--- src/rtl/serial_xnor_correlator.sv ---
// Bit-serial word correlator: xnor-compares two LSB-first streams
// and reports match count, equality and threshold over WIDTH bits.

module xnorgate (
  input  logic a,
  input  logic b,
  output logic y
);

  // y is high when both inputs agree
  assign y = ~(a ^ b);

endmodule

module serial_xnor_correlator #(
  parameter int WIDTH  = 8,
  parameter int CNT_W  = 4,
  parameter int THRESH = 6
) (
  input  logic             clk,
  input  logic             rst,
  input  logic             start,
  input  logic             valid_in,
  input  logic             a,
  input  logic             b,
  output logic             busy,
  output logic             done,
  output logic [CNT_W-1:0] match_cnt,
  output logic             eq,
  output logic             ge_thresh
);

  typedef enum logic [1:0] {
    IDLE  = 2'd0,
    SHIFT = 2'd1,
    DONE  = 2'd2
  } state_t;

  localparam logic [CNT_W-1:0] LAST  = CNT_W'(WIDTH - 1);
  localparam logic [CNT_W-1:0] FULL  = CNT_W'(WIDTH);
  localparam logic [CNT_W-1:0] LIMIT = CNT_W'(THRESH);

  state_t           state;
  logic [CNT_W-1:0] run_cnt;
  logic [CNT_W-1:0] idx;
  logic [CNT_W-1:0] cnt_next;
  logic             y;

  xnorgate u_xnor (
    .a(a),
    .b(b),
    .y(y)
  );

  // Running count including the bit pair presented this cycle
  assign cnt_next = run_cnt + {{(CNT_W-1){1'b0}}, y};

  // Word sequencer with registered status and result outputs
  always_ff @(posedge clk) begin
    if (rst) begin
      state     <= IDLE;
      busy      <= 1'b0;
      done      <= 1'b0;
      match_cnt <= '0;
      eq        <= 1'b0;
      ge_thresh <= 1'b0;
      run_cnt   <= '0;
      idx       <= '0;
    end else begin
      unique case (state)
        IDLE: begin
          done <= 1'b0;
          if (start) begin
            state   <= SHIFT;
            busy    <= 1'b1;
            run_cnt <= '0;
            idx     <= '0;
          end
        end
        SHIFT: begin
          if (valid_in) begin
            run_cnt <= cnt_next;
            idx     <= idx + 1'b1;
            if (idx == LAST) begin
              state     <= DONE;
              busy      <= 1'b0;
              done      <= 1'b1;
              match_cnt <= cnt_next;
              eq        <= (cnt_next == FULL);
              ge_thresh <= (cnt_next >= LIMIT);
            end
          end
        end
        DONE: begin
          done <= 1'b0;
          if (start) begin
            state   <= SHIFT;
            busy    <= 1'b1;
            run_cnt <= '0;
            idx     <= '0;
          end else begin
            state <= IDLE;
          end
        end
        default: begin
          state <= IDLE;
          busy  <= 1'b0;
          done  <= 1'b0;
        end
      endcase
    end
  end

endmodule

--- config.mk ---
export PLATFORM = asap7
export DESIGN_NAME = serial_xnor_correlator
export DESIGN_NICKNAME = d
export VERILOG_FILES = /design/src/rtl/serial_xnor_correlator.sv
export SDC_FILE = /design/constraint.sdc
export NUM_CORES = 1
export LEC_CHECK = 0
export BUFFER_PORTS_ARGS = -buffer_cell BUFx2_ASAP7_75t_R
export CELL_PAD_IN_SITES_DETAIL_PLACEMENT = 0
export CELL_PAD_IN_SITES_GLOBAL_PLACEMENT = 1
export CORE_MARGIN = 1.2
export CORE_UTILIZATION = 44
export CORNER = WC
export DETAILED_ROUTE_END_ITERATION = 12
export HOLD_SLACK_MARGIN = 5.0
export PLACE_DENSITY = 0.82
export SYNTH_ARGS = -nofsm -noshare
export SYNTH_HDL_FRONTEND = slang
export SYNTH_SLANG_ARGS = --single-unit
--- constraint.sdc ---
# times in ps, capacitances in fF
create_clock -name clk -period 500 [get_ports clk]
set_clock_uncertainty 10 [all_clocks]
set_input_delay 75 -clock clk [delete_from_list [all_inputs] [get_ports clk]]
set_output_delay 75 -clock clk [all_outputs]
set_load 1 [all_outputs]
---- After elaboration in Yosys (flattened, before gate mapping) ----
Index checks and enable logic that the tools add are counted.
storage, ports and cells
  register bits after elaboration ......... 18
  latch bits .............................. 0
  bits in writable memories ............... 0
  memory bits (read-only) ................. 0
  bits of input ports ..................... 6
  output and inout port bits .............. 8
  memories ................................ 0
operators by class
  add/subtract/negate cells ............... 2
  multiply operators ...................... 0
  div/mod/pow operators ................... 0
  order comparisons ....................... 1
  equal/unequal tests ..................... 8
  shift operators ......................... 0
  multiplexer cells ....................... 14
  bitwise gates (word level) .............. 3
  reduce and logical (&&, ||, !) cells .... 9
operators with widths
  operator             count
  $pmux 4 s2           2
  $mux 4               3
  $reduce_and 3->1     4
  $mux 2               3
  $ne 2x2->1 const B   3
  $pmux 2 s3           1
  $add 4x1->4          1
  $add 4x1->4 const B  1
  $eq 4x3->1 const B   1
  $eq 4x4->1 const B   1
  $ge 4x3->1 const B   1
  $mux 1               4
  $reduce_or 2->1      2
  $eq 2x1->1 const B   1
  $eq 2x2->1 const B   1
  $logic_not 2->1      1
  $ne 2x1->1 const B   1
  $not 1->1            2
  $pmux 1 s2           1
  $reduce_and 2->1     1
  $reduce_bool 2->1    1
  $xor 1x1->1          1

---- Depth between registers and ports, before layout ----
Gate-level depths: netlist of the first run.
  depth after elaboration ................. 5
  depth in mapped cells ................... 6

---- Hierarchy ----
A second synthesis of the first run with hierarchy kept.
unflattened totals
  cells, all modules ...................... 114
  area total of the unflattened synthesis .. 14.303 sq um
by module, submodules not included
  module                  instances  cells an instance  area each (sq um)  seq. area each (sq um)
  serial_xnor_correlator  1          113                14.128             5.249
  xnorgate                1          1                  0.175              0.000

---- Least setup slack after synthesis of the first run ----
OpenSTA, ideal clock, no wires.
  kind .................................... reg2reg
  start point ............................. register idx[0]
  end point ............................... register match_cnt[0]
  library setup time ...................... 30.0 ps
  arrival time ............................ 366.3 ps
  data required time ...................... 460.0 ps
  slack ................................... 93.8 ps
  stages on the path, launching flop included .. 7
  path buffers ............................ 1
  path through ............................ DFFHQNx1 OR3x1 OR3x2 OR2x2 BUFx6f OR3x1 AOI21x1
on the way
  longest elaborated chain between the ends .. 2
RTL lines
  element                            line  source
  from (decl)                        45    logic [CNT_W-1:0] idx;
  from (signal assigned)             83    idx <= idx + 1'b1;
  $eq 4x3->1                         84    if (idx == LAST) begin
  $reduce_and 3->1 (no source line)  -
  to (signal assigned)               88    match_cnt <= cnt_next;
  to (decl)                          28    output logic [CNT_W-1:0] match_cnt,
No other way between the ends.
A chain may end at the register's enable or synchronous reset.

---- Worst setup path after layout of the first run ----
Same ends and word-level chain as after synthesis.

==> results.sh, run 1 <==
export IMPL_cts_sinks=18
export IMPL_clock_path_buffers=2
export IMPL_synth_top_area_cell="DFFHQNx1"
export IMPL_path_class="register to register"
export IMPL_wl_m3_um=90
export IMPL_crit_required_ps=537
export IMPL_drive_above_1_share_pct=33.9
export IMPL_grt_pass1_vias=850
export IMPL_max_stage_delay_ps=117
export IMPL_yosysWarnings=1
export IMPL_grt_pass1_wl_um=362
export IMPL_die_w_um=7.94
export IMPL_dr_pass1_iters=2
export IMPL_hold_buffers=0
export IMPL_floorplan_initialDensity_pct=48.3
export IMPL_cts_resized=0
export IMPL_async_flop_share_pct=0
export IMPL_finalCritPeriodShare_pct=83.8
export IMPL_min_period_ps=419
export IMPL_hold_path_class="input pin to register"
export IMPL_grt_max_degree=11
export IMPL_first_iter_violations=22
export IMPL_synth_common_cells="18 x DFFHQNx1, 16 x INVx1, 9 x NAND2x1, 7 x AND2x2"
export IMPL_drcViolationCount=0
export IMPL_end_kind="register"
export IMPL_finalWeightedCongestion=0.452
export IMPL_wl_m4_um=22
export IMPL_vias=882
export IMPL_wl_m2_um=86
export IMPL_dp_hpwl_um=164
export IMPL_setup_viol=0
export IMPL_max_freq_mhz=2390
export IMPL_dieHeight_um=7.94
export IMPL_synth_area_per_cell_um2=0.127
export IMPL_hold_viol=0
export IMPL_grt_overflow=0
export IMPL_crit_fanout=8
export IMPL_status="finished, final reports clean"
export IMPL_whs_ps=28.1
export IMPL_layout_nets=125
export IMPL_power_density_mw_per_mm2=3940
export IMPL_critical_path_slowest_cell="DFFHQNx1"
export IMPL_path_clk_slew_ps=49
export IMPL_crit_path_start_kind="register"
export IMPL_detail_route_wl_per_cell_um=1.33
export IMPL_setup_tns_ps=0
export IMPL_cts_tree="done"
export IMPL_yosys_area_top_type_share_pct=38.9
export IMPL_syn_nets=112
export IMPL_ys_flop_type="DFFHQNx1"
export IMPL_seq_area_frac_synth_pct=38.9
export IMPL_io_pins=14
export IMPL_portBuffers=13
export IMPL_max_cap_violations=0
export IMPL_grtUsageTotal_pct=4.63
export IMPL_htreeDepth=1
export IMPL_path_common_cell="OR3x1"
export IMPL_maxSlewHeadroom_pct=67.1
export IMPL_maxSlewViolCount=0
export IMPL_wirelength_um=208
export IMPL_ir_worst_vdd_uv=1990
export IMPL_syn_area_um2=13.5
export IMPL_grt_setup_unrepaired="false"
export IMPL_fillers=160
export IMPL_yosysMostFrequentCell="DFFHQNx1"
export IMPL_leakage_uw=0.186
export IMPL_ant_nets=0
export IMPL_root_buffer="BUFx2"
export IMPL_routed_via_density=5.65
export IMPL_row_count=19
export IMPL_arrival_ps=456
export IMPL_syn2layout_area_growth_pct=13.9
export IMPL_worstMarginPinSlew_ps=105
export IMPL_dieArea_um2=63.0
export IMPL_insertion_delay_ps=68
export IMPL_crit_chain="OR3x1 -> OR3x2 -> OR2x2 -> OR3x1 -> AOI21x1"
export IMPL_synth_seq_cells=18
export IMPL_core_um2=28.0
export IMPL_synth_cell_types=27
export IMPL_antennaDiodeCount=0
export IMPL_synthTopCellsByArea="DFFHQNx1 39%, NAND2x1 5.8%, AOI21x1 5.2%, INVx1 5.2%, AND2x2 4.5%"
export IMPL_cts_buffers=3
export IMPL_netlist_instances=106
export IMPL_cts_setup_buffers=0
==> power breakdown <==
| part | switching [uW] | internal (uW) |
|---|---|---|
| sequential | 0.719 | 34.0 |
| combinational | 3.96 | 3.42 |
| clock | 10.6 | 7.66 |
| total | 15.3 | 45.0 |
==> kinds of logic (layout without fill, tap and decap cells) <==
logic type,after synthesis,after routing,synth area share (%)
simple gates,37,37,25.3
xor+xnor,4,4,4.86
buf+inv,22,34,9.50
flops,18,18,38.9
compound gates,25,25,21.5
==> critical path: cells and delay by family, from the launching register on <==
| family | cells | cell delay [ps] |
|---|---|---|
| flip-flops | 1 | 117 |
| AND/OR/NAND/NOR | 4 | 251 |
| AO/OA/AOI/OAI | 1 | 18 |
==> sequential cells by signal, indices dropped and copies added (netlist names) <==
register / cells
run_cnt: 4
match_cnt: 4
busy: 1
eq: 1
state: 2
done: 1
idx: 4
ge_thresh: 1
==> stage by stage <==
| stage | instance area (um2) | util [%] | setup WS, ps | total power (uW) | std cells |
|---|---|---|---|---|---|
| floorplan | 13.5 | - | 93.8 | 42.6 | 106 |
| global placement | 15.0 | 53.8 | 92.3 | 43.7 | 152 |
| detailed placement | 15.0 | 53.8 | 88.4 | 43.7 | 152 |
| CTS | 15.4 | 55.0 | 82.0 | 61.0 | 156 |
| global route | 15.4 | 55.0 | 66.8 | 62.4 | 156 |
| finish | 15.4 | 55.0 | 81.1 | 60.5 | 156 |
==> routing by layer <==
metal	vias to the layer above	track usage [%]	share of wire, %
M5	0	2.03	3.8
M1	370	-	-
M4	10	2.46	11
M2	460	10.6	41
M7	-	0	0
M6	0	0	0
M3	42	7.82	43
==> worst paths after layout <==
path / startpoint / to / slack (ps) / cells after the start
hold reg to reg: done / done / 70 / 1
hold / removal: rst / idx[1] / 28 / 2
setup reg to reg: idx[0] / match_cnt[0] / 81 / 5
setup / recovery: idx[0] / match_cnt[0] / 81 / 5
==> cell type report <==
cell class | count | area (um2) | area share, %
Multi-Input combinational cell | 66 | 6.97 | 45.3
Sequential cell | 18 | 5.25 | 34.1
Tap cell | 38 | 1.11 | 7.20
Timing Repair Buffer | 14 | 1.02 | 6.64
Inverter | 16 | 0.700 | 4.55
Clock buffer | 4 | 0.335 | 2.18
==> layout by cell type, fill, tap and decap left out <==
| cell | Yosys | layout |
|---|---|---|
| AND2x2 | 7 | 7 |
| AND3x1 | 3 | 3 |
| AND5x1 | 1 | 1 |
| AO21x1 | 4 | 4 |
| AO22x1 | 1 | 1 |
| AOI211x1 | 1 | 1 |
| AOI21x1 | 6 | 6 |
| BUFx2 | 2 | 17 |
| BUFx4f | 1 | 1 |
| DFFHQNx1 | 18 | 18 |
| INVx1 | 16 | 16 |
| NAND2x1 | 9 | 9 |
| NAND3x1 | 1 | 1 |
| NOR2x1 | 6 | 6 |
| OA211x2 | 3 | 3 |
| OA21x2 | 6 | 6 |
| OAI22x1 | 4 | 4 |
| OR2x2 | 1 | 1 |
| OR3x1 | 6 | 6 |
| OR3x2 | 1 | 1 |
| OR4x1 | 1 | 1 |
| OR5x2 | 1 | 1 |
| XNOR2x1 | 1 | 1 |
| XNOR2x2 | 1 | 1 |
| XOR2x2 | 2 | 2 |
No activity file was read; power rests on OpenSTA's default activity.
==> run 2, diff against run 1 <==
==> constraint.sdc (replaced) <==
# times in ps, capacitances in fF
create_clock -name clk -period 440 [get_ports clk]
set_clock_uncertainty 10 [all_clocks]
set_input_delay 66 -clock clk [delete_from_list [all_inputs] [get_ports clk]]
set_output_delay 66 -clock clk [all_outputs]
set_load 1 [all_outputs]
==> results.sh, run 2 (synthesis results as in run 1) <==
export IMPL_status="finished, final reports clean"
export IMPL_grt_pass1_vias=862
export IMPL_total_power_uw=68.7
export IMPL_final_core_util_pct=56.0
export IMPL_max_freq_mhz=2510
export IMPL_critical_path_slowest_cell="DFFHQNx1"
export IMPL_wl_m3_um=93
export IMPL_row_count=19
export IMPL_wirelength_um=207
export IMPL_layout_nets=129
export IMPL_htreeDepth=1
export IMPL_max_stage_delay_ps=105
export IMPL_cts_setup_buffers=0
export IMPL_crit_chain="OR3x1 -> OR3x2 -> OR2x2 -> OR3x1 -> AOI21x1"
export IMPL_min_period_ps=398
export IMPL_layout_commonest_cell="BUFx2"
export IMPL_dr_pass1_iters=2
export IMPL_crit_fanout=8
export IMPL_leakage_uw=0.192
export IMPL_clock_path_buffers=2
export IMPL_hold_buffers=0
export IMPL_cts_buffers=3
export IMPL_grt_setup_unrepaired="false"
export IMPL_path_class="register to register"
export IMPL_io_pins=14
export IMPL_path_common_cell="OR3x1"
export IMPL_cts_tree="done"
export IMPL_root_buffer="BUFx2"
export IMPL_grt_overflow=0
export IMPL_cts_resized=0
export IMPL_hold_path_class="input pin to register"
export IMPL_setup_tns_ps=0
export IMPL_detail_route_wl_per_cell_um=1.29
export IMPL_floorplan_initialDensity_pct=48.3
export IMPL_wl_m2_um=84
export IMPL_maxSlewViolCount=0
export IMPL_whs_ps=21.3
export IMPL_drcViolationCount=0
export IMPL_ant_nets=0
export IMPL_routed_via_density=5.54
export IMPL_antennaDiodeCount=0
export IMPL_ir_worst_vdd_uv=2300
export IMPL_first_iter_violations=15
export IMPL_core_um2=28.0
export IMPL_worstMarginPinSlew_ps=105
export IMPL_dp_hpwl_um=169
export IMPL_largestRegisters="idx: 4 flops, match_cnt: 4 flops, run_cnt: 4 flops"
export IMPL_crit_path_start_kind="register"
export IMPL_hold_viol=0
export IMPL_grt_pass1_wl_um=360
export IMPL_insertion_delay_ps=66
export IMPL_dieArea_um2=63.0
export IMPL_power_density_mw_per_mm2=4380
export IMPL_seqCellArea_um2=5.25
export IMPL_portBuffers=13
export IMPL_end_kind="register"
export IMPL_wl_m4_um=22
export IMPL_die_w_um=7.94
export IMPL_cts_sinks=18
export IMPL_max_cap_violations=0
export IMPL_dieHeight_um=7.94
export IMPL_maxSlewHeadroom_pct=67.2
export IMPL_grtUsageTotal_pct=4.61
export IMPL_grt_max_degree=11
export IMPL_finalWeightedCongestion=0.454
export IMPL_setup_viol=0
export IMPL_syn2layout_area_growth_pct=16.1
export IMPL_path_clk_slew_ps=48
export IMPL_crit_required_ps=480
export IMPL_vias=886
export IMPL_multi_input_area_um2=6.97
export IMPL_fillers=150
export IMPL_finalCritPeriodShare_pct=90.5
export IMPL_arrival_ps=438
export IMPL_drive_above_1_share_pct=36.1
export IMPL_layout_common_cells="21 x BUFx2, 18 x DFFHQNx1, 16 x INVx1"
run 2: changes by cell type in the layout (fill, tap and decap cells not counted), sizes merged:
cell / change
BUF: +4
run 2: metrics by stage:
step           cells  worst slack [ps]  cell area (um2)
6_report         160              41.9             15.7
2_1_floorplan    106              33.8             13.5
4_1_cts          160              42.0             15.7
5_1_grt          160              32.2             15.7
3_5_place_dp     156              43.4             15.3
3_3_place_gp     156              43.1             15.3
run 2: per-layer routing:
| layer | vias to the layer above | GRT usage (%) | part of all wire (%) |
|---|---|---|---|
| M1 | 378 | - | - |
| M5 | 0 | 1.12 | 2.9 |
| M4 | 7 | 3.01 | 11 |
| M7 | - | 0 | 0 |
| M2 | 454 | 9.86 | 41 |
| M6 | 0 | 0 | 0 |
| M3 | 47 | 8.59 | 45 |
run 2: worst paths after layout:
check | start | end | slack, ps | cells after the start
min | rst | idx[3] | 21 | 2
max | idx[1] | match_cnt[0] | 42 | 5
min reg2reg | done | done | 69 | 1
max reg2reg | idx[1] | match_cnt[0] | 42 | 5
run 2: final cells by class:
cell class              count  share of cell area [%]
clock buffers               4                    2.14
inverters                  16                    4.47
multi-input cells          66                    44.5
flip-flops and latches     18                    33.5
well taps                  38                    7.07
repair buffers             18                    8.37
run 2: power breakdown:
part / internal [uW] / total [uW] / switching [uW] / leakage (uW)
clock network: 8.70 / 20.2 / 11.5 / 0.00471
registers: 38.6 / 39.0 / 0.299 / 0.0461
logic: 4.26 / 9.54 / 5.14 / 0.141
run 2: critical path: cells and delay by family (launching register included):
family	cells	cell delay, ps
AOI/OAI and AO/OA	1	18
DFF	1	105
and+or+nand+nor	4	246
==> run 3, diff against run 2 <==
--- a/config.mk
+++ b/config.mk
@@ -9,11 +9,13 @@
 export CELL_PAD_IN_SITES_DETAIL_PLACEMENT = 0
 export CELL_PAD_IN_SITES_GLOBAL_PLACEMENT = 1
 export CORE_MARGIN = 1.2
-export CORE_UTILIZATION = 44
+export CORE_UTILIZATION = 30
 export CORNER = WC
 export DETAILED_ROUTE_END_ITERATION = 12
 export HOLD_SLACK_MARGIN = 5.0
-export PLACE_DENSITY = 0.82
+export PLACE_DENSITY = 0.61
+export REMOVE_ABC_BUFFERS = 1
+export SKIP_CTS_REPAIR_TIMING = 1
 export SYNTH_ARGS = -nofsm -noshare
 export SYNTH_HDL_FRONTEND = slang
 export SYNTH_SLANG_ARGS = --single-unit
==> results.sh, run 3 (synthesis results as in run 1) <==
export IMPL_clock_path_buffers=2
export IMPL_power_density_mw_per_mm2=4130
export IMPL_insertion_delay_ps=65
export IMPL_grtUsageTotal_pct=3.90
export IMPL_leakage_uw=0.188
export IMPL_layout_nets=128
export IMPL_m4_usage_pct=1.68
export IMPL_m2_usage_pct=8.02
export IMPL_grt_pass1_vias=893
export IMPL_wl_m2_um=91
export IMPL_cts_tree="done"
export IMPL_drcViolationCount=0
export IMPL_setup_viol=0
export IMPL_maxSlewViolCount=0
export IMPL_maxSlewHeadroom_pct=65.1
export IMPL_layout_commonest_cell="BUFx2"
export IMPL_max_freq_mhz=2520
export IMPL_arrival_ps=435
export IMPL_ir_worst_vdd_uv=693
export IMPL_crit_required_ps=478
export IMPL_grt_max_degree=11
export IMPL_r2r_start="idx[1]"
export IMPL_reg2reg_to="match_cnt[0]"
export IMPL_min_from="rst"
export IMPL_layout_common_cells="20 x BUFx2, 18 x DFFHQNx1, 16 x INVx1"
export IMPL_largestRegisters="idx: 4 flops, match_cnt: 4 flops, run_cnt: 4 flops"
export IMPL_rrSetupSlack_ps=44
export IMPL_die_w_um=9.11
export IMPL_wirelength_um=232
export IMPL_routed_via_density=5.23
export IMPL_finalWeightedCongestion=0.476
export IMPL_grt_overflow=0
export IMPL_grt_pass1_wl_um=397
export IMPL_crit_fanout=8
export IMPL_floorplan_initialDensity_pct=31.4
export IMPL_cts_sinks=18
export IMPL_hold_path_end="match_cnt[0]"
export IMPL_row_count=24
export IMPL_hold_path_class="input pin to register"
export IMPL_first_iter_violations=17
export IMPL_wl_m3_um=112
export IMPL_detail_route_wl_per_cell_um=1.38
export IMPL_min_period_ps=396
export IMPL_drive_above_1_share_pct=35.0
export IMPL_ff2ff_path_depth=5
export IMPL_min_path_cells=2
export IMPL_path_clk_slew_ps=46
export IMPL_io_pins=14
export IMPL_syn2layout_area_growth_pct=16.8
export IMPL_grt_busiest_layer="M2"
export IMPL_cts_buffers=3
export IMPL_status="finished, final reports clean"
export IMPL_root_buffer="BUFx2"
export IMPL_path_class="register to register"
export IMPL_dieArea_um2=83.0
export IMPL_max_cap_violations=0
export IMPL_wl_m4_um=20
export IMPL_portBuffers=13
export IMPL_end_kind="register"
export IMPL_antennaDiodeCount=0
export IMPL_dr_pass1_iters=2
export IMPL_grt_setup_unrepaired="false"
export IMPL_whs_ps=27.3
export IMPL_ant_nets=0
export IMPL_worstMarginPinSlew_ps=112
export IMPL_finalCritPeriodShare_pct=90.1
export IMPL_crit_path_start_kind="register"
export IMPL_grtUsagem3_pct=7.88
export IMPL_core_um2=43.0
export IMPL_hold_viol=0
export IMPL_htreeDepth=1
export IMPL_dp_hpwl_um=181
export IMPL_dieHeight_um=9.11
export IMPL_vias=879
export IMPL_setup_tns_ps=0
==> run 3: cell count changes in the layout (fill, tap and decap cells not counted) <==
cell	delta
BUFx2	-1
BUFx4f	-1
==> run 3: layout make-up <==
class / count / area [um2]
clock buffer: 3 / 0.219
multi-input combinational: 66 / 6.97
fill: 248 / 27.3
inverter: 16 / 0.700
sequential: 18 / 5.25
timing repair buffer: 17 / 1.24
tap: 48 / 1.40
==> run 3: worst max path at each step <==
stage,start,endpoint,slack [ps],depth (start not counted)
finish,idx[1],match_cnt[0],44,5
floorplan,state[0],idx[2],36,5
global placement,b,ge_thresh,44,6
global route,idx[1],match_cnt[0],30,5
detailed placement,b,ge_thresh,44,6
CTS,idx[1],match_cnt[0],42,5
==> run 3: power by group <==
| group | switching (uW) | leakage, uW | internal, uW |
|---|---|---|---|
| Sequential | 0.288 | 0.0461 | 38.6 |
| Combinational | 5.24 | 0.139 | 4.18 |
| Clock | 11.1 | 0.00283 | 5.53 |
==> run 3: metal layers <==
| metal | vias to the layer above | share of wire [%] |
|---|---|---|
| M7 | - | 0 |
| M2 | 456 | 39 |
| M6 | 0 | 0 |
| M3 | 39 | 48 |
| M1 | 375 | - |
| M5 | 0 | 3.0 |
| M4 | 9 | 8.6 |
==> run 3: critical path, cell delays in order (launching register included) <==
cell and delay, ps:
DFFHQNx1 104, OR3x1 59, OR3x2 71, OR2x2 62, OR3x1 53, AOI21x1 18
==> run 3: stage by stage <==
step | cell area, um2 | total power, uW | util (%) | cells | worst slack (ps)
after floorplan | 12.9 | 47.4 | - | 100 | 35.6
after detailed placement | 15.6 | 50.3 | 36.1 | 165 | 44.2
final | 15.8 | 65.2 | 36.7 | 168 | 43.7
after CTS | 15.8 | 66.3 | 36.7 | 168 | 41.5
after global routing | 15.8 | 67.8 | 36.7 | 168 | 30.0
after global placement | 15.6 | 50.2 | 36.1 | 165 | 43.5
